**src/rtl/tt_loader_pkg.sv**
```systemverilog
// Shared types for the operand loader: FSM states, the buffered pair record
// and the parity helper. The pair record carries parity bits only when
// TT_LOADER_PARITY_EN is defined.
package tt_loader_pkg;

    localparam int LOADER_WIDTH = 8;

    typedef enum logic {
        IDLE   = 1'b0,
        HAVE_A = 1'b1
    } loader_state_t;

    typedef struct packed {
        logic [LOADER_WIDTH-1:0] a;
        logic [LOADER_WIDTH-1:0] b;
`ifdef TT_LOADER_PARITY_EN
        logic [1:0]              par;   // {par_b, par_a}
`endif
    } operand_pair_t;

    // Even-parity bit: set when the operand has an odd number of ones.
    function automatic logic even_par(input logic [LOADER_WIDTH-1:0] v);
        return ^v;
    endfunction

endpackage

```
**src/rtl/tt_operand_loader_if.sv**
```systemverilog
// Byte-input and pair-output handshake bundle of the operand loader.
// The loader takes the slave view; the producer/consumer side takes master.
interface tt_operand_loader_if #(
    parameter int WIDTH = 8
);
    logic [WIDTH-1:0] in_data;
    logic             in_strobe;
    logic             in_ready;
    logic             out_valid;
    logic             out_ready;
    logic [WIDTH-1:0] out_a;
    logic [WIDTH-1:0] out_b;
    logic [1:0]       out_par;

    modport master (
        output in_data, in_strobe, out_ready,
        input  in_ready, out_valid, out_a, out_b, out_par
    );

    modport slave (
        input  in_data, in_strobe, out_ready,
        output in_ready, out_valid, out_a, out_b, out_par
    );
endinterface

```
**src/rtl/tt_pair_fifo.sv**
```systemverilog
// DEPTH-entry synchronous FIFO of operand pairs. Head is read combinationally
// so a pair pushed at edge N is visible right after edge N; head reads as
// zero while empty. Push on a full FIFO is accepted only with a same-cycle pop.
module tt_pair_fifo
    import tt_loader_pkg::*;
#(
    parameter int DEPTH = 2
) (
    input  logic          clk,
    input  logic          rst,
    input  logic          push,
    input  logic          pop,
    input  operand_pair_t din,
    output logic          full,
    output logic          empty,
    output operand_pair_t head
);
    localparam int PTR_W = (DEPTH > 1) ? $clog2(DEPTH) : 1;
    localparam int CNT_W = PTR_W + 1;

    operand_pair_t    mem [DEPTH];
    logic [PTR_W-1:0] wr_ptr_reg;
    logic [PTR_W-1:0] rd_ptr_reg;
    logic [CNT_W-1:0] count_reg;
    logic             do_push;
    logic             do_pop;

    assign full    = (count_reg == CNT_W'(DEPTH));
    assign empty   = (count_reg == '0);
    assign do_pop  = pop & ~empty;
    assign do_push = push & (~full | do_pop);
    assign head    = empty ? '0 : mem[rd_ptr_reg];

    // Storage: each entry is written only when the write pointer selects it.
    generate
        for (genvar gi = 0; gi < DEPTH; gi++) begin : g_entry
            // Capture the incoming pair into this slot.
            always_ff @(posedge clk) begin
                if (do_push && (wr_ptr_reg == PTR_W'(gi))) begin
                    mem[gi] <= din;
                end
            end
        end
    endgenerate

    // Pointers wrap naturally since DEPTH is a power of two; count tracks occupancy.
    always_ff @(posedge clk or posedge rst) begin
        if (rst) begin
            wr_ptr_reg <= '0;
            rd_ptr_reg <= '0;
            count_reg  <= '0;
        end else begin
            if (do_push) wr_ptr_reg <= wr_ptr_reg + PTR_W'(1);
            if (do_pop)  rd_ptr_reg <= rd_ptr_reg + PTR_W'(1);
            case ({do_push, do_pop})
                2'b10:   count_reg <= count_reg + CNT_W'(1);
                2'b01:   count_reg <= count_reg - CNT_W'(1);
                default: count_reg <= count_reg;
            endcase
        end
    end

endmodule

```
**src/rtl/tt_operand_loader.sv**
```systemverilog
// Operand loader: pairs A then B bytes from a shared bus, queues the pairs
// and presents them over valid/ready. Flags dropped bytes (ovf) and stale
// half-pairs discarded by the timeout (tmo).
// Optional macro TT_LOADER_PARITY_EN: store per-pair parity and drive out_par.
module tt_operand_loader
    import tt_loader_pkg::*;
#(
    parameter int WIDTH   = LOADER_WIDTH,   // pair record is sized by LOADER_WIDTH
    parameter int DEPTH   = 2,
    parameter int TIMEOUT = 255
) (
    input  logic                clk,
    input  logic                rst,
    input  logic                flag_clr,
    output logic                ovf,
    output logic                tmo,
    tt_operand_loader_if.slave  bus
);
    localparam int TMO_W = (TIMEOUT > 1) ? $clog2(TIMEOUT) : 1;

    loader_state_t    state_reg, state_next;
    logic [WIDTH-1:0] a_reg, a_next;
    logic [TMO_W-1:0] cnt_reg, cnt_next;
    logic             ovf_reg, tmo_reg;

    logic             fifo_full, fifo_empty;
    logic             pop, push, accept, timeout_hit, tmo_set, ovf_set;
    operand_pair_t    pair_in, head;

    assign pop         = ~fifo_empty & bus.out_ready;
    assign bus.in_ready = (state_reg == IDLE) | ~fifo_full | pop;
    assign accept      = bus.in_strobe & bus.in_ready;
    assign push        = (state_reg == HAVE_A) & accept;
    assign ovf_set     = bus.in_strobe & ~bus.in_ready;
    assign timeout_hit = (TIMEOUT != 0) && (state_reg == HAVE_A) && !accept &&
                         (cnt_reg == TMO_W'(TIMEOUT - 1));

    // Pair assembly: B comes straight off the bus in the cycle it is accepted.
    always_comb begin
        pair_in   = '0;
        pair_in.a = a_reg;
        pair_in.b = bus.in_data;
`ifdef TT_LOADER_PARITY_EN
        pair_in.par = {even_par(bus.in_data), even_par(a_reg)};
`endif
    end

    // Next-state logic: capture A, then B; a B strobe beats a same-cycle timeout.
    always_comb begin
        state_next = state_reg;
        a_next     = a_reg;
        cnt_next   = cnt_reg;
        tmo_set    = 1'b0;
        case (state_reg)
            IDLE: begin
                if (accept) begin
                    state_next = HAVE_A;
                    a_next     = bus.in_data;
                    cnt_next   = '0;
                end
            end
            HAVE_A: begin
                if (accept) begin
                    state_next = IDLE;
                end else if (timeout_hit) begin
                    state_next = IDLE;
                    tmo_set    = 1'b1;
                end else if (cnt_reg != {TMO_W{1'b1}}) begin
                    cnt_next = cnt_reg + TMO_W'(1);
                end
            end
            default: state_next = IDLE;
        endcase
    end

    // State, held operand A and the half-pair age counter.
    always_ff @(posedge clk or posedge rst) begin
        if (rst) begin
            state_reg <= IDLE;
            a_reg     <= '0;
            cnt_reg   <= '0;
        end else begin
            state_reg <= state_next;
            a_reg     <= a_next;
            cnt_reg   <= cnt_next;
        end
    end

    // Sticky error flags; a set event in the same cycle overrides a clear.
    always_ff @(posedge clk or posedge rst) begin
        if (rst) begin
            ovf_reg <= 1'b0;
            tmo_reg <= 1'b0;
        end else begin
            if (ovf_set)       ovf_reg <= 1'b1;
            else if (flag_clr) ovf_reg <= 1'b0;
            if (tmo_set)       tmo_reg <= 1'b1;
            else if (flag_clr) tmo_reg <= 1'b0;
        end
    end

    tt_pair_fifo #(
        .DEPTH (DEPTH)
    ) u_fifo (
        .clk   (clk),
        .rst   (rst),
        .push  (push),
        .pop   (pop),
        .din   (pair_in),
        .full  (fifo_full),
        .empty (fifo_empty),
        .head  (head)
    );

    assign bus.out_valid = ~fifo_empty;
    assign bus.out_a     = head.a;
    assign bus.out_b     = head.b;
`ifdef TT_LOADER_PARITY_EN
    assign bus.out_par   = head.par;
`else
    assign bus.out_par   = 2'b00;
`endif
    assign ovf           = ovf_reg;
    assign tmo           = tmo_reg;

endmodule

```
**src/flat_wrapper.sv**
```systemverilog
// flat-port wrapper written by rule: the top's interface ports become plain ports
module tt_operand_loader_flat import tt_loader_pkg::*;
#(
    parameter int WIDTH   = LOADER_WIDTH,                                          
    parameter int DEPTH   = 2,
    parameter int TIMEOUT = 255
)
  (clk, rst, flag_clr, ovf, tmo, bus_in_data, bus_in_strobe, bus_out_ready, bus_in_ready, bus_out_valid, bus_out_a, bus_out_b, bus_out_par);
  tt_operand_loader_if #(.WIDTH(WIDTH)) bus_i ();
  input  logic clk;
  input  logic rst;
  input  logic flag_clr;
  output logic ovf;
  output logic tmo;
  input wire logic [$bits(bus_i.in_data)-1:0] bus_in_data;
  input wire logic [$bits(bus_i.in_strobe)-1:0] bus_in_strobe;
  input wire logic [$bits(bus_i.out_ready)-1:0] bus_out_ready;
  output wire logic [$bits(bus_i.in_ready)-1:0] bus_in_ready;
  output wire logic [$bits(bus_i.out_valid)-1:0] bus_out_valid;
  output wire logic [$bits(bus_i.out_a)-1:0] bus_out_a;
  output wire logic [$bits(bus_i.out_b)-1:0] bus_out_b;
  output wire logic [$bits(bus_i.out_par)-1:0] bus_out_par;
  assign bus_i.in_data = bus_in_data;
  assign bus_i.in_strobe = bus_in_strobe;
  assign bus_i.out_ready = bus_out_ready;
  assign bus_in_ready = bus_i.in_ready;
  assign bus_out_valid = bus_i.out_valid;
  assign bus_out_a = bus_i.out_a;
  assign bus_out_b = bus_i.out_b;
  assign bus_out_par = bus_i.out_par;
  tt_operand_loader #(.WIDTH(WIDTH), .DEPTH(DEPTH), .TIMEOUT(TIMEOUT)) u_core (.clk(clk), .rst(rst), .flag_clr(flag_clr), .ovf(ovf), .tmo(tmo), .bus(bus_i));
endmodule
```
**config.mk**
```make
export PLATFORM = asap7
export DESIGN_NAME = tt_operand_loader_flat
export DESIGN_NICKNAME = d
export VERILOG_FILES = /design/src/rtl/tt_loader_pkg.sv /design/src/rtl/tt_operand_loader_if.sv /design/src/rtl/tt_pair_fifo.sv /design/src/rtl/tt_operand_loader.sv /design/src/flat_wrapper.sv
export SDC_FILE = /design/constraint.sdc
export NUM_CORES = 1
export LEC_CHECK = 0
export BUFFER_PORTS_ARGS = -buffer_cell BUFx2_ASAP7_75t_R
export CAP_MARGIN = 0
export CELL_PAD_IN_SITES_DETAIL_PLACEMENT = 0
export CELL_PAD_IN_SITES_GLOBAL_PLACEMENT = 2
export CORE_UTILIZATION = 40
export CORNER = BC
export CTS_BUF_LIST = BUFx8_ASAP7_75t_R
export CTS_CLUSTER_DIAMETER = 8
export DETAILED_ROUTE_END_ITERATION = 6
export PLACE_DENSITY = 0.87
export SLEW_MARGIN = 20
export SYNTH_ARGS = -nofsm -noshare
export SYNTH_HDL_FRONTEND = slang
export SYNTH_HIERARCHICAL = 1
export SYNTH_MINIMUM_KEEP_SIZE = 0
export SYNTH_SLANG_ARGS = --single-unit
```
**constraint.sdc**
```tcl
# times in ps, capacitances in fF
create_clock -name clk -period 720 [get_ports clk]
set_clock_uncertainty 20 [all_clocks]
set_input_delay 72 -clock clk [delete_from_list [all_inputs] [get_ports clk]]
set_output_delay 72 -clock clk [all_outputs]
set_load 3 [all_outputs]
```
**asap7_excerpts/config.mk**
```make
# Some lines of asap7/config.mk
# The design's config.mk overrides what is set with ?=.
export DONT_USE_CELLS          = *x1p*_ASAP7* *xp*_ASAP7*
export DONT_USE_CELLS          += SDF* ICG*
export IO_PLACER_H             ?= M4
export IO_PLACER_V             ?= M5
export PLACE_DENSITY ?= 0.60
export MIN_ROUTING_LAYER       ?= M2
export MIN_CLK_ROUTING_LAYER   ?= M4
export MAX_ROUTING_LAYER       ?= M7
```
**asap7_excerpts/tech.lef**
```lef
# Some lines of asap7/lef/asap7_tech_1x_201209.lef
LAYER M2
  TYPE ROUTING ;
  DIRECTION HORIZONTAL ;
  WIDTH 0.018 ;
  PITCH 0.045 0.036 ;
END M2
LAYER M3
  TYPE ROUTING ;
  DIRECTION VERTICAL ;
  PITCH 0.036 ;
  WIDTH 0.018 ;
END M3
LAYER M4
  TYPE ROUTING ;
  DIRECTION HORIZONTAL ;
  PITCH 0.048 ;
  WIDTH 0.024 ;
END M4
LAYER M5
  TYPE ROUTING ;
  DIRECTION VERTICAL ;
  PITCH 0.048 ;
  WIDTH 0.024 ;
END M5
LAYER M6
  TYPE ROUTING ;
  DIRECTION HORIZONTAL ;
  PITCH 0.064 ;
  WIDTH 0.032 ;
END M6
LAYER M7
  TYPE ROUTING ;
  DIRECTION VERTICAL ;
  PITCH 0.064 ;
  WIDTH 0.032 ;
  TYPE ROUTING ;
  DIRECTION VERTICAL ;
END M7
# Some lines of asap7/lef/asap7sc7p5t_28_R_1x_220121a.lef
SITE asap7sc7p5t
  CLASS CORE ;
  SIZE 0.054 BY 0.270 ;
END asap7sc7p5t
```
**asap7_excerpts/setRC.tcl**
```tcl
# Some lines of asap7/setRC.tcl
# kohm/um and fF/um, for estimates until the routed wires are extracted.
set_layer_rc -layer M2 -resistance 4.62311E-02 -capacitance 1.84542E-01
set_layer_rc -layer M3 -resistance 3.63251E-02 -capacitance 1.53955E-01
set_layer_rc -layer M4 -resistance 2.03083E-02 -capacitance 1.89434E-01
set_layer_rc -layer M5 -resistance 1.93005E-02 -capacitance 1.71593E-01
set_layer_rc -layer M6 -resistance 1.18619E-02 -capacitance 1.76146E-01
set_layer_rc -layer M7 -resistance 1.25311E-02 -capacitance 1.47030E-01
set_wire_rc -signal -resistance 3.23151E-02 -capacitance 1.73323E-01
set_wire_rc -clock -resistance 5.13971E-02 -capacitance 1.44549E-01
```
**asap7_excerpts/cells.lib**
```liberty
/* Excerpt of the cell library that the flow read, with its values unchanged. It holds, for a
   selection of cell families, the type with the most instances after synthesis of the first run. It
   also covers part of the worst setup path after layout of the first run. Delay tables are given
   for some arcs of that path, cut to the rows and columns near its slews and loads. Further tables
   are examples, with their first few index points only. Units and nominal conditions, the same in
   each file, are given once. Other cells, attributes and tables are omitted. */
/* asap7/lib/NLDM/asap7sc7p5t_AO_RVT_FF_nldm_211120.lib.gz */
library (asap7sc7p5t_AO_RVT_FF_nldm_211120) {
  delay_model : table_lookup;
  capacitive_load_unit (1,ff);
  leakage_power_unit : "1pW";
  time_unit : "1ps";
  voltage_unit : "1V";
  nom_temperature : 0;
  nom_voltage : 0.77;
  operating_conditions (PVT_0P77V_0C) {
    process : 1;
    temperature : 0;
    voltage : 0.77;
  }
  lu_table_template (delay_template_7x7_x1) {
    variable_1 : input_net_transition;
    variable_2 : total_output_net_capacitance;
  }
  cell (AO211x2_ASAP7_75t_R) {
    area : 0.23328;
    pin (Y) {
      direction : output;
      function : "(A1 * A2) + (B) + (C)";
      timing () {
        related_pin : "A1";
        timing_sense : positive_unate;
        timing_type : combinational;
        cell_rise (delay_template_7x7_x1) {
          index_1 ("5, 10, 20");
          index_2 ("2.88, 5.76, 11.52");
          values ( \
            "23.3756, 27.951, 36.0845", \
            "24.679, 29.2505, 37.3836", \
            "27.627, 32.1979, 40.3299" \
          );
        }
      }
    }
    pin (A1) {
      direction : input;
      capacitance : 0.99904;
    }
    pin (A2) {
      direction : input;
      capacitance : 0.946684;
    }
    pin (B) {
      direction : input;
      capacitance : 0.903784;
    }
    pin (C) {
      direction : input;
      capacitance : 0.944065;
    }
  }
}
/* asap7/lib/NLDM/asap7sc7p5t_INVBUF_RVT_FF_nldm_220122.lib.gz */
library (asap7sc7p5t_INVBUF_RVT_FF_nldm_211120) {
  lu_table_template (delay_template_7x7_x1) {
    variable_1 : input_net_transition;
    variable_2 : total_output_net_capacitance;
  }
  cell (INVx1_ASAP7_75t_R) {
    area : 0.04374;
    leakage_power () {
      value : 32.6162;
    }
    pin (Y) {
      direction : output;
      function : "!A";
    }
    pin (A) {
      direction : input;
      capacitance : 0.683716;
    }
  }
  cell (INVx2_ASAP7_75t_R) {
    area : 0.05832;
    pin (Y) {
      direction : output;
      function : "!A";
      timing () {
        related_pin : "A";
        timing_sense : negative_unate;
        timing_type : combinational;
        cell_rise (delay_template_7x7_x1) {
          index_1 ("10, 20, 40");
          index_2 ("1.44, 2.88, 5.76");
          values ( \
            "6.27745, 8.52927, 12.3304", \
            "8.25895, 11.2629, 15.8389", \
            "10.978, 14.9511, 21.1601" \
          );
        }
      }
    }
    pin (A) {
      direction : input;
      capacitance : 1.32045;
    }
  }
}
/* asap7/lib/NLDM/asap7sc7p5t_OA_RVT_FF_nldm_211120.lib.gz */
library (asap7sc7p5t_OA_RVT_FF_nldm_211120) {
  cell (OA21x2_ASAP7_75t_R) {
    area : 0.10206;
    leakage_power () {
      value : 118.393;
    }
    pin (Y) {
      direction : output;
      function : "(A1 * B) + (A2 * B)";
    }
    pin (A1) {
      direction : input;
      capacitance : 0.618357;
    }
    pin (A2) {
      direction : input;
      capacitance : 0.64849;
    }
    pin (B) {
      direction : input;
      capacitance : 0.636321;
    }
  }
}
/* asap7/lib/NLDM/asap7sc7p5t_SIMPLE_RVT_FF_nldm_211120.lib.gz */
library (asap7sc7p5t_SIMPLE_RVT_FF_nldm_250407) {
  lu_table_template (delay_template_7x7) {
    variable_1 : input_net_transition;
    variable_2 : total_output_net_capacitance;
  }
  power_lut_template (power_template_7x7) {
    variable_1 : input_transition_time;
    variable_2 : total_output_net_capacitance;
  }
  cell (AND3x1_ASAP7_75t_R) {
    area : 0.08748;
    pin (Y) {
      direction : output;
      function : "(A * B * C)";
      timing () {
        related_pin : "C";
        timing_sense : positive_unate;
        timing_type : combinational;
        cell_rise (delay_template_7x7) {
          index_1 ("10, 20, 40");
          index_2 ("5.76, 11.52");
          values ( \
            "32.8505, 48.1122", \
            "34.0846, 49.3432", \
            "36.0842, 51.4143" \
          );
        }
      }
    }
    pin (A) {
      direction : input;
      capacitance : 0.653322;
    }
    pin (B) {
      direction : input;
      capacitance : 0.612447;
    }
    pin (C) {
      direction : input;
      capacitance : 0.645417;
    }
  }
  cell (NAND2x1_ASAP7_75t_R) {
    area : 0.08748;
    cell_leakage_power : 73.0228;
    leakage_power () {
      value : 73.0228;
    }
    pin (Y) {
      direction : output;
      function : "(!A) + (!B)";
      timing () {
        related_pin : "B";
        timing_sense : negative_unate;
        timing_type : combinational;
        cell_rise (delay_template_7x7) {
          index_1 ("40, 80, 160");
          index_2 ("0.72, 1.44, 2.88, 5.76, 11.52, 23.04, 46.08");
          values ( \
            "13.3297, 16.99, 22.7989, 31.8865, 47.2529, 77.6117, 138.115", \
            "18.2496, 23.0692, 30.6842, 42.7136, 61.0688, 91.7357, 152.261", \
            "25.8527, 32.0535, 42.1948, 58.0262, 82.2779, 119.461, 180.477" \
          );
        }
      }
      internal_power () {
        related_pin : "B";
        rise_power (power_template_7x7) {
          index_1 ("5, 10");
          index_2 ("0.72, 1.44");
          values ( \
            "0.258992, 0.283162", \
            "0.236216, 0.257186" \
          );
        }
      }
    }
    pin (A) {
      direction : input;
      capacitance : 1.07898;
    }
    pin (B) {
      direction : input;
      capacitance : 1.08055;
    }
  }
}
/* asap7/lib/NLDM/asap7sc7p5t_SEQ_RVT_FF_nldm_220123.lib */
library (asap7sc7p5t_SEQ_RVT_FF_nldm_220123) {
  lu_table_template (delay_template_7x7) {
    variable_1 : input_net_transition;
    variable_2 : total_output_net_capacitance;
  }
  power_lut_template (passive_power_template_7x1) {
    variable_1 : input_transition_time;
  }
  cell (DFFASRHQNx1_ASAP7_75t_R) {
    area : 0.37908;
    pin (QN) {
      direction : output;
      function : "IQN";
      timing () {
        related_pin : "CLK";
        timing_sense : non_unate;
        timing_type : rising_edge;
        cell_fall (delay_template_7x7) {
          index_1 ("5, 10, 20");
          index_2 ("2.88, 5.76, 11.52");
          values ( \
            "46.7566, 56.3899, 71.9257", \
            "48.2945, 57.9249, 73.4601", \
            "51.0991, 60.73, 76.2625" \
          );
        }
      }
    }
    pin (CLK) {
      direction : input;
      capacitance : 0.503152;
    }
    pin (D) {
      direction : input;
      capacitance : 0.623429;
    }
    pin (RESETN) {
      direction : input;
      capacitance : 0.802909;
    }
    pin (SETN) {
      direction : input;
      capacitance : 1.16446;
    }
    ff (IQN,IQNN) {
      clear : "!SETN";
      clocked_on : "CLK";
      next_state : "!D";
      preset : "!RESETN";
    }
  }
  cell (DFFHQNx1_ASAP7_75t_R) {
    area : 0.2916;
    leakage_power () {
      value : 150.698;
    }
    pin (QN) {
      direction : output;
      function : "IQN";
    }
    pin (CLK) {
      direction : input;
      capacitance : 0.52201;
      internal_power () {
        when : "(!D * !QN)";
        fall_power (passive_power_template_7x1) {
          index_1 ("5, 10");
          values ( \
            "0.729938, 0.724046" \
          );
        }
      }
    }
    pin (D) {
      direction : input;
      capacitance : 0.62135;
    }
    ff (IQN,IQNN) {
      clocked_on : "CLK";
      next_state : "!D";
    }
  }
}
```
Yosys cells after proc, flatten, opt, wreduce, memory -nomap -nowiden --
Memory sizes are Yosys's and may differ from the RTL's. Cells that the tools add are included.
Operators by class: add/subtract/negate cells 5, multiply operators 0, divide/modulo/power cells 0, $lt $le $gt $ge 0, eq/ne operators 9, shift-type cells 0, muxes and demuxes 24, bitwise logic cells 14, reductions and logical operators 12
Operators with widths (number):
- 16-bit 2-to-1 mux | 2
- 8-bit 2-to-1 mux | 4
- 8-bit case mux with 2 select lines | 1
- 16-bit OR reduction | 1
- 1-bit 2-to-1 mux | 15
- 8-bit by 1-bit adder with 8-bit output (second input constant) | 1
- 8-bit equality test (second input constant) | 1
- 8-bit != test (second input constant) | 1
- 1-bit bitwise AND | 6
- 2-bit != test (second input constant) | 3
- 2-bit nonzero test | 3
- 1-bit inverter | 5
- 2-bit equality test (second input constant) | 2
- 1-bit logical AND | 4
- 2-bit case mux with 2 select lines | 1
- 4-bit AND reduction | 1
- 1-bit bitwise OR | 3
- 1-bit adder (second input constant) | 2
- 2-bit by 1-bit adder with 2-bit output (second input constant) | 1
- 2-bit by 1-bit equality test with 1-bit output (second input constant) | 1
- 2-bit logical NOT | 1
- 2-bit by 1-bit != test with 1-bit output (second input constant) | 1
- 1-bit case mux with 2 select lines | 1
- 2-bit AND reduction | 1
- other kinds (2) | 2
Storage, ports and cells: register bits after elaboration 23, bits in latches 0, bits in writable memories 32, ROM bits 0, bits of input ports 13, memories kept 1
Memory list:
- u_core.u_fifo.mem | words 2, bits a word 16, read ports 1, clocked after memory_dff 0, wr ports 1, RTL line tt_pair_fifo.sv:21 | operand_pair_t mem [DEPTH];

Longest topological paths before layout --
Gate-level depths: netlist of the first run.
depth after elaboration 12, gate-level depth with buffers 11, mapped depth without buffers 9

Modules after synthesis --
Netlist of the first run, hierarchy kept.
Modules (own cells, without submodules):
- tt_pair_fifo | instances 1, cells each 191, area each 24.669 um^2, sequential area each 10.848 um^2
- tt_operand_loader | instances 1, cells each 110, area each 15.367 um^2, sequential area each 7.203 um^2

Worst setup path before layout of the first run --
No wires, ideal clock.
kind flip-flop to flip-flop, from register u_core.u_fifo.count_reg[0], to memory u_core/u_fifo/mem[1][10] (netlist name), library setup time 15.0 ps, arrival 270.2 ps, setup slack 414.8 ps, cell stages (with the launch flop) 12, path buffers 3, period minus slack after synthesis 305.2 ps, path through DFFASRHQNx1 NAND2x1 BUFx2 INVx1 INVx2 AO211x2 AND3x1 BUFx3 AND2x4 BUFx3 AND3x1 AO21x2
On the way: cells in the longest elaborated chain, start to end 12
Ends and longest elaborated chain:
- from (decl) | RTL line tt_pair_fifo.sv:24 | logic [CNT_W-1:0] count_reg;
- from (signal assigned) | RTL line tt_pair_fifo.sv:56 | 2'b10: count_reg <= count_reg + CNT_W'(1);
- from (signal assigned) | RTL line tt_pair_fifo.sv:57 | 2'b01: count_reg <= count_reg - CNT_W'(1);
- from (signal assigned) | RTL line tt_pair_fifo.sv:58 | default: count_reg <= count_reg;
- 2-bit logical NOT (*) | RTL line tt_pair_fifo.sv:29 | assign empty = (count_reg == '0);
- named net u_core.fifo_empty | RTL line tt_operand_loader.sv:26 | logic fifo_full, fifo_empty;
- 1-bit inverter (*)
- named net bus_out_valid | RTL line flat_wrapper.sv:19 | output wire logic [$bits(bus_i.out_valid)-1:0] bus_out_valid;
- 1-bit bitwise AND (*) | RTL line tt_operand_loader.sv:30 | assign pop = ~fifo_empty & bus.out_ready;
- 1-bit bitwise OR (*) | RTL line tt_operand_loader.sv:31 | assign bus.in_ready = (state_reg == IDLE) | ~fifo_full | pop;
- named net bus_in_ready | RTL line flat_wrapper.sv:18 | output wire logic [$bits(bus_i.in_ready)-1:0] bus_in_ready;
- 1-bit bitwise AND (*) | RTL line tt_operand_loader.sv:32 | assign accept = bus.in_strobe & bus.in_ready;
- 1-bit bitwise AND (*) | RTL line tt_operand_loader.sv:33 | assign push = (state_reg == HAVE_A) & accept;
- named net u_core.push | RTL line tt_operand_loader.sv:27 | logic pop, push, accept, timeout_hit, tmo_set, ovf_set;
- 1-bit bitwise AND (*) | RTL line tt_pair_fifo.sv:31 | assign do_push = push & (~full | do_pop);
- 1-bit logical AND | RTL line tt_pair_fifo.sv:39 | if (do_push && (wr_ptr_reg == PTR_W'(gi))) begin
- 1-bit 2-to-1 mux | RTL line tt_pair_fifo.sv:39
- 1-bit 2-to-1 mux (implied by the code) | RTL line tt_pair_fifo.sv:40 | mem[gi] <= din;
- 16-bit OR reduction (no line)
- 1-bit 2-to-1 mux (no line)
- to (decl) | RTL line tt_pair_fifo.sv:21
Mark *: on every way through the listed nets, which the timed path passes. The rest lies on a longest branch.

Final worst setup path of the first run --
from register u_core.u_fifo.count_reg[0], to memory u_core/u_fifo/mem[0][0] (netlist name)
On the way: cells in the longest elaborated chain, start to end 12
Ends and longest elaborated chain (RTL line):
- 2-bit logical NOT (*) | tt_pair_fifo.sv:29
- named net u_core.fifo_empty | tt_operand_loader.sv:26
- 1-bit inverter (*) | tt_operand_loader.sv:30
- 1-bit bitwise AND (*) | tt_operand_loader.sv:30
- 1-bit bitwise OR (*) | tt_operand_loader.sv:31
- 1-bit bitwise AND (*) | tt_operand_loader.sv:32
- 1-bit bitwise AND (*) | tt_operand_loader.sv:33
- named net u_core.push | tt_operand_loader.sv:27
- 1-bit bitwise AND (*) | tt_pair_fifo.sv:31
- 1-bit logical AND | tt_pair_fifo.sv:39
- 1-bit 2-to-1 mux | tt_pair_fifo.sv:39
- 1-bit 2-to-1 mux (implied by the code) | tt_pair_fifo.sv:40
- 16-bit OR reduction (no line)
- 1-bit 2-to-1 mux (no line)
Marked as above.

The excerpt's cells in the synthesized netlist of the first run --
Instances and area:
- INVx1 | number 44, area of all instances 1.925 um^2
- NAND2x1 | number 42, area of all instances 3.674 um^2
- DFFHQNx1 | number 32, area of all instances 9.331 um^2
- OA21x2 | number 29, area of all instances 2.960 um^2
- DFFASRHQNx1 | number 23, area of all instances 8.719 um^2
- AND3x1 | number 18, area of all instances 1.575 um^2
- INVx2 | number 2, area of all instances 0.117 um^2
- AO211x2 | number 1, area of all instances 0.233 um^2
- types not in the excerpt (30) | number 110, area of all instances 11.504 um^2
- all cells | number 301, area of all instances 40.037 um^2

Cell delays on the worst setup path of the routed design of the first run --
Loads are pin plus wire capacitance. Wire resistance can move a delay away from a plain table lookup.
Start of the path: kind flip-flop to flip-flop, launch clock arrival 38.1 ps
Arcs:
- DFFASRHQNx1 | pins CLK -> QN, edge in and out rise -> fall, input wire delay 0.0 ps, input transition 15.9 ps, fanout 6, load 5.83 fF, cell delay 59.6 ps
- NAND2x1 | pins B -> Y, edge in and out fall -> rise, input wire delay 0.4 ps, input transition 41.9 ps, fanout 18, load 12.42 fF, cell delay 49.3 ps
- INVx1 | pins A -> Y, edge in and out rise -> fall, input wire delay 0.8 ps, input transition 84.2 ps, fanout 1, load 1.35 fF, cell delay 16.1 ps
- INVx2 | pins A -> Y, edge in and out fall -> rise, input wire delay 0.1 ps, input transition 22.1 ps, fanout 3, load 2.31 fF, cell delay 10.3 ps
- AO211x2 | pins A1 -> Y, edge in and out rise -> rise, input wire delay 0.2 ps, input transition 12.7 ps, fanout 5, load 4.31 fF, cell delay 27.6 ps
- AND3x1 | pins C -> Y, edge in and out rise -> rise, input wire delay 0.2 ps, input transition 18.4 ps, fanout 11, load 9.55 fF, cell delay 43.2 ps
- NAND2x1 | pins B -> Y, edge in and out rise -> fall, input wire delay 1.5 ps, input transition 63.6 ps, fanout 1, load 1.04 fF, cell delay 11.6 ps
- AO31x2 | pins B -> Y, edge in and out fall -> fall, input wire delay 0.1 ps, input transition 16.9 ps, fanout 29, load 27.74 fF, cell delay 43.6 ps
- NAND2x1 | pins B -> Y, edge in and out fall -> rise, input wire delay 11.9 ps, input transition 87.4 ps, fanout 1, load 0.72 fF, cell delay 18.9 ps
- OA21x2 | pins B -> Y, edge in and out rise -> rise, input wire delay 0.1 ps, input transition 20.6 ps, fanout 1, load 0.76 fF, cell delay 17.8 ps
At the end point: arrival 351.5 ps, required time 731.9 ps, setup slack 380.4 ps

==> impl_metrics.tcl, run 1 <==
set metrics [dict create \
    worstSkewPairLatency_ps 39 \
    clk_pin_slew_ps 16 \
    areaGrowthSynthToFinish_pct 11.7 \
    final_nets 356 \
    drt_iter0_drc 38 \
    clk_path_buf_depth 2 \
    holdCritPathClass "input port to asynchronous set/reset pin" \
    hold_ws_ps 13.6 \
    ios 35 \
    avgSynthCellArea_um2 0.133 \
    wire_per_inst_um 1.64 \
    synthFlopType "DFFHQNx1" \
    grt_pass1_wl_mm 1.13 \
    grtUsagem4 0.0185 \
    seq_area_um2 18.1 \
    yosysTopAreaCell "DFFHQNx1" \
    diodes 0 \
    multiInputGateArea_um2 18.0 \
    dieHeight_um 12.0 \
    setup_violations 0 \
    status "finished, final reports clean" \
    maxCapViolations 0 \
    die_x_um 12.0 \
    cts_setup_buffers 0 \
    netlist_area_um2 40.0 \
    grt_use_total 0.0591 \
    fin_crit_sh 0.472 \
    fillers 530 \
    finalMaxSlewViolations 0 \
    p_leak_uw 0.0233 \
    dpl.hpwl_um 478 \
    relSlewSlack 0.334 \
    yosys.area.top_type_share 0.233 \
    initial_core_util 0.415 \
    portBuffers 32 \
    first_pass_iters 3 \
    use_m3 0.125 \
    grt_max_degree 34 \
    synthTopCellsByArea "DFFHQNx1 (23%), DFFASRHQNx1 (22%), NAND2x1 (9.2%), OA21x2 (7.4%), OA211x2 (5.0%)" \
    ys_seq_elements 55 \
    worstMarginPinSlew_ps 213 \
    rows 36 \
    place_area_um2 43.6 \
    worst-path-max-fanout 29 \
    largest_reg_flops 32 \
    use_m2 0.127 \
    setup_tns_ps 0 \
    place_ws_ps 380 \
    postSynthCellCount 301 \
    drive_above_1_share 0.340 \
    cp_data_arrival_time_ps 351 \
    p_per_area_mw_per_mm2 14000 \
    via_per_inst 6.26 \
    cp_data_required_time_ps 732 \
    cp-end-kind "register" \
    cts_root_buf "BUFx8" \
    cts-resized-gates 0 \
    rsz0062_at_grt "no" \
    yosysWarningCount 34 \
    cts_sinks 55 \
    hold_viol 0 \
    ys_seq_area_frac 0.451 \
    gp_congestion 0.504 \
    layout_setup_ws_ps 380 \
    cts_tree "built" \
    drt-total-wl_um 682 \
    crit_type "register to register" \
    cts-hold-fix-buffers 0 \
    gr-total-overflow 0 \
    synth_cell_type_count 38 \
    async_reset_ff_frac 0.418 \
    fin_crit_ps 340 \
    max-vdd-ir-drop_mv 2.83 \
    startpoint_type "register" \
    fmax_ghz 2.94 \
    die_area_um2 144 \
    grt_pass1_vias 2491 \
    grt.busiest_layer "M2" \
    core_area_um2 96.6 \
    fin_area_um2 44.7 \
    vias 2605 \
    numCtsBuffers 5 \
    htreeDepth 2 \
    drtAntennaViolNets 0 \
    drc_errors 0 \
]
-- worst max-delay path, stage by stage, from the launching register on --
cell and delay (ps):
DFFASRHQNx1 60, NAND2x1 49, INVx1 16, INVx2 10, AO211x2 28, AND3x1 43
NAND2x1 12, AO31x2 44, NAND2x1 19, OA21x2 18
-- per-stage QoR --
| step | total power (uW) | instances | util |
|---|---|---|---|
| floorplan | 516 | 323 | - |
| global placement | 560 | 408 | 0.452 |
| detailed placement | 561 | 408 | 0.452 |
| CTS | 632 | 416 | 0.463 |
| global route | 652 | 416 | 0.463 |
| finish | 628 | 416 | 0.463 |
-- Yosys cell counts, types with 4 or more instances --
| cell type | number |
|---|---|
| AND2x2 | 4 |
| AND3x1 | 18 |
| AO21x1 | 13 |
| AO21x2 | 10 |
| AOI21x1 | 4 |
| BUFx2 | 9 |
| BUFx3 | 5 |
| BUFx6f | 4 |
| DFFASRHQNx1 | 23 |
| DFFHQNx1 | 32 |
| INVx1 | 44 |
| NAND2x1 | 42 |
| OA211x2 | 17 |
| OA21x2 | 29 |
| OAI21x1 | 5 |
| OR3x1 | 8 |
-- cell families (layout without fill, tap and decap cells) --
family / Yosys count / after routing / share of synthesized area
AND/OR/NAND/NOR: 90 / 90 / 0.206
AO/OA/AOI/OAI: 86 / 86 / 0.236
buffers and inverters: 65 / 86 / 0.0958
flip-flops: 55 / 55 / 0.451
other: 3 / 25 / 0.00328
XOR/XNOR: 2 / 2 / 0.00801
-- path summary, 6_finish.rpt --
| kind | slack (ps) | cells after the start | to | from |
|---|---|---|---|---|
| worst max-delay path | 380 | 9 | u_core/u_fifo/mem[0][0] | u_core/u_fifo/count_reg[0] |
| worst min-delay path | 14 | 2 | u_core/u_fifo/count_reg[0] | rst |
| worst max register to register | 380 | 9 | u_core/u_fifo/mem[0][0] | u_core/u_fifo/count_reg[0] |
| worst min register to register | 20 | 1 | u_core/ovf | u_core/ovf |
| max in group asynchronous | 614 | 2 | u_core/cnt_reg[0] | rst |
| min in group clk | 18 | 2 | u_core/ovf | flag_clr |
-- cell type report --
class | count | area share
flip-flops and latches | 55 | 0.404
well taps | 72 | 0.0470
multi-input cells | 178 | 0.403
clock buffers | 5 | 0.0196
tie cells | 25 | 0.0245
clock inverters | 3 | 0.00456
repair buffers | 32 | 0.0522
inverters | 46 | 0.0456
-- cells in the final DEF, fill, tap and decap left out, drive strengths merged --
cell type / instances
OA22: 1
INV: 49
OAI21: 5
AOI22: 1
DFFHQN: 32
AND3: 18
DFFASRHQN: 23
XNOR2: 2
AND2: 5
AO31: 1
AOI21: 4
OAI22: 1
NOR2: 3
OR3: 10
TIEHI: 23
OR2: 3
OA211: 17
AO21: 23
TIELO: 2
AO32: 1
AND4: 3
AO22: 2
OR4: 4
OA21: 29
AO211: 1
NAND2: 44
BUF: 37
-- metal layers --
metal	wire length [um]	vias to the layer above
M1	-	1047
M2	284	1436
M3	335	97
M4	42	25
M5	20	0
M6	0	0
M7	0	-
-- report_power, final --
group / switching [uW] / internal (uW)
Clock: 38.8 / 33.6
Sequential: 56.5 / 203
Combinational: 142 / 154
Power figures use the tool's default switching activity.
==> inputs of run 2 (changes only) <==
==> constraint.sdc (replaced) <==
# times in ps, capacitances in fF
create_clock -name clk -period 350 [get_ports clk]
set_clock_uncertainty 20 [all_clocks]
set_input_delay 35 -clock clk [delete_from_list [all_inputs] [get_ports clk]]
set_output_delay 35 -clock clk [all_outputs]
set_load 3 [all_outputs]
==> impl_metrics.tcl, run 2 (synthesis gave the netlist of run 1 again) <==
set metrics [dict create \
    status "finished, final reports clean" \
    dpl.hpwl_um 482 \
    layout_setup_ws_ps 48.0 \
    cp.depth 9 \
    fillers 547 \
    power.share.combinational 0.491 \
    relSlewSlack 0.584 \
    rsz0062_at_grt "no" \
    seq_area_um2 18.1 \
    final_cell_mix "BUFx2 (46), INVx1 (44), NAND2x1 (42)" \
    rows 36 \
    hold_ws_ps 0.119 \
    r2r_cells 9 \
    place_ws_ps 51.5 \
    core_area_um2 96.6 \
    die_x_um 12.0 \
    crit_type "register to register" \
    diodes 0 \
    setup_tns_ps 0 \
    cp_data_required_time_ps 361 \
    highest-signal-layer "M5" \
    max_stage_delay_ps 54 \
    worst-path-max-fanout 29 \
    cts_root_buf "BUFx8" \
    seqPwrFrac 0.387 \
    m4WireLength_um 41 \
    wl_m2_um 297 \
    gp_congestion 0.517 \
    clk_path_buf_depth 2 \
    p_per_area_mw_per_mm2 28500 \
    drt-total-wl_um 718 \
    grt_pass1_vias 2542 \
    cp_data_arrival_time_ps 313 \
    crit_family "simple AND/OR/NAND/NOR gates" \
    fmax_ghz 3.31 \
    htreeDepth 2 \
    maxCapViolations 0 \
    drive_above_1_share 0.372 \
    slowest_stage "DFFASRHQNx1" \
    max-vdd-ir-drop_mv 6.12 \
    worstSkewPairLatency_ps 39 \
    grt_use_total 0.0611 \
    crit_buf_inv 2 \
    total_power_uw 1310 \
    clk_pin_slew_ps 18 \
    wl_m3_um 356 \
    cp-end-kind "register" \
    power.switching_uw 492 \
    first_pass_iters 2 \
    p_leak_uw 0.0241 \
    largest_reg_flops 32 \
    cts_tree "built" \
    gr-total-overflow 0 \
    crit_chain "INVx1 -> AND2x2 -> INVx1 -> AO211x2 -> AND3x1 -> NAND2x1 -> AO31x2 -> NAND2x1 -> OA21x2" \
    final_common_cell "BUFx2" \
    grt_max_degree 34 \
    p_clk_frac 0.121 \
    hold_viol 0 \
    vias 2707 \
    fin_crit_ps 302 \
    fin_crit_sh 0.863 \
    wire_per_inst_um 1.66 \
    areaGrowthSynthToFinish_pct 14.9 \
    finalMaxSlewViolations 0 \
    drc_errors 0 \
    via_per_inst 6.27 \
    grt_pass1_wl_mm 1.17 \
    startpoint_type "register" \
    r2r-end "u_core/u_fifo/mem[0][3]" \
    setup_violations 0 \
    multiInputGateArea_um2 18.0 \
    drt_iter0_drc 27 \
    final_nets 372 \
    drtAntennaViolNets 0 \
    holdCritPathClass "input port to asynchronous set/reset pin" \
    ios 35 \
    fin_util 0.476 \
    die_area_um2 144 \
    intPower_uw 818 \
    rrSetupSlack_ps 48 \
    portBuffers 32 \
    dieHeight_um 12.0 \
    worstMarginPinSlew_ps 133 \
    numCtsBuffers 5 \
    rr_startpoint "u_core/u_fifo/count_reg[1]" \
    cts_sinks 55 \
    initial_core_util 0.415 \
    swShare 0.376 \
]
-- run 2: routing by layer --
| metal | vias up | track usage |
|---|---|---|
| M1 | 1079 | - |
| M2 | 1507 | 0.134 |
| M3 | 95 | 0.126 |
| M4 | 26 | 0.0182 |
| M5 | 0 | 0.0194 |
| M6 | 0 | 0 |
| M7 | - | 0 |
-- run 2: layout make-up --
type | instances | area share
clock inverters | 2 | 0.00285
repair buffers | 48 | 0.0767
tie cells | 25 | 0.0238
inverters | 46 | 0.0444
multi-input cells | 178 | 0.392
well taps | 72 | 0.0456
flip-flops and latches | 55 | 0.392
clock buffers | 6 | 0.0228
-- run 2: through the flow --
step,area [um^2],instances
after floorplan,41.0,323
after global placement,43.8,410
after detailed placement,43.8,410
after CTS,46.0,432
after global routing,46.0,432
final,46.0,432
-- run 2: repair_timing --
item / CTS / global route
resized for setup: 0 / 0
hold endpoints to repair: 23 / 0
setup buffers: 0 / 0
hold buffers: 14 / 0
-- run 2: power groups by stage --
| stage | clock, uW | sequential [uW] | combinational [uW] |
|---|---|---|---|
| 2_1_floorplan | 0 | 499 | 562 |
| 3_3_place_gp | 0 | 515 | 640 |
| 3_5_place_dp | 0 | 515 | 642 |
| 4_1_cts | 161 | 508 | 649 |
| 5_1_grt | 165 | 514 | 678 |
| 6_report | 159 | 507 | 644 |
-- run 2: worst max-delay path by stage --
stage,from,to
after floorplan,u_core/u_fifo/count_reg[0],u_core/u_fifo/mem[1][10]
after global placement,u_core/u_fifo/count_reg[1],u_core/u_fifo/mem[0][3]
after detailed placement,u_core/u_fifo/count_reg[1],u_core/u_fifo/mem[0][4]
after CTS,u_core/u_fifo/count_reg[1],u_core/u_fifo/mem[0][4]
after global routing,u_core/u_fifo/count_reg[1],u_core/u_fifo/mem[0][2]
final,u_core/u_fifo/count_reg[1],u_core/u_fifo/mem[0][3]
-- run 2: worst min-delay path: cells and delay by family --
| kind | cells | cell delay, ps |
|---|---|---|
| buffers and inverters | 4 | 48 |
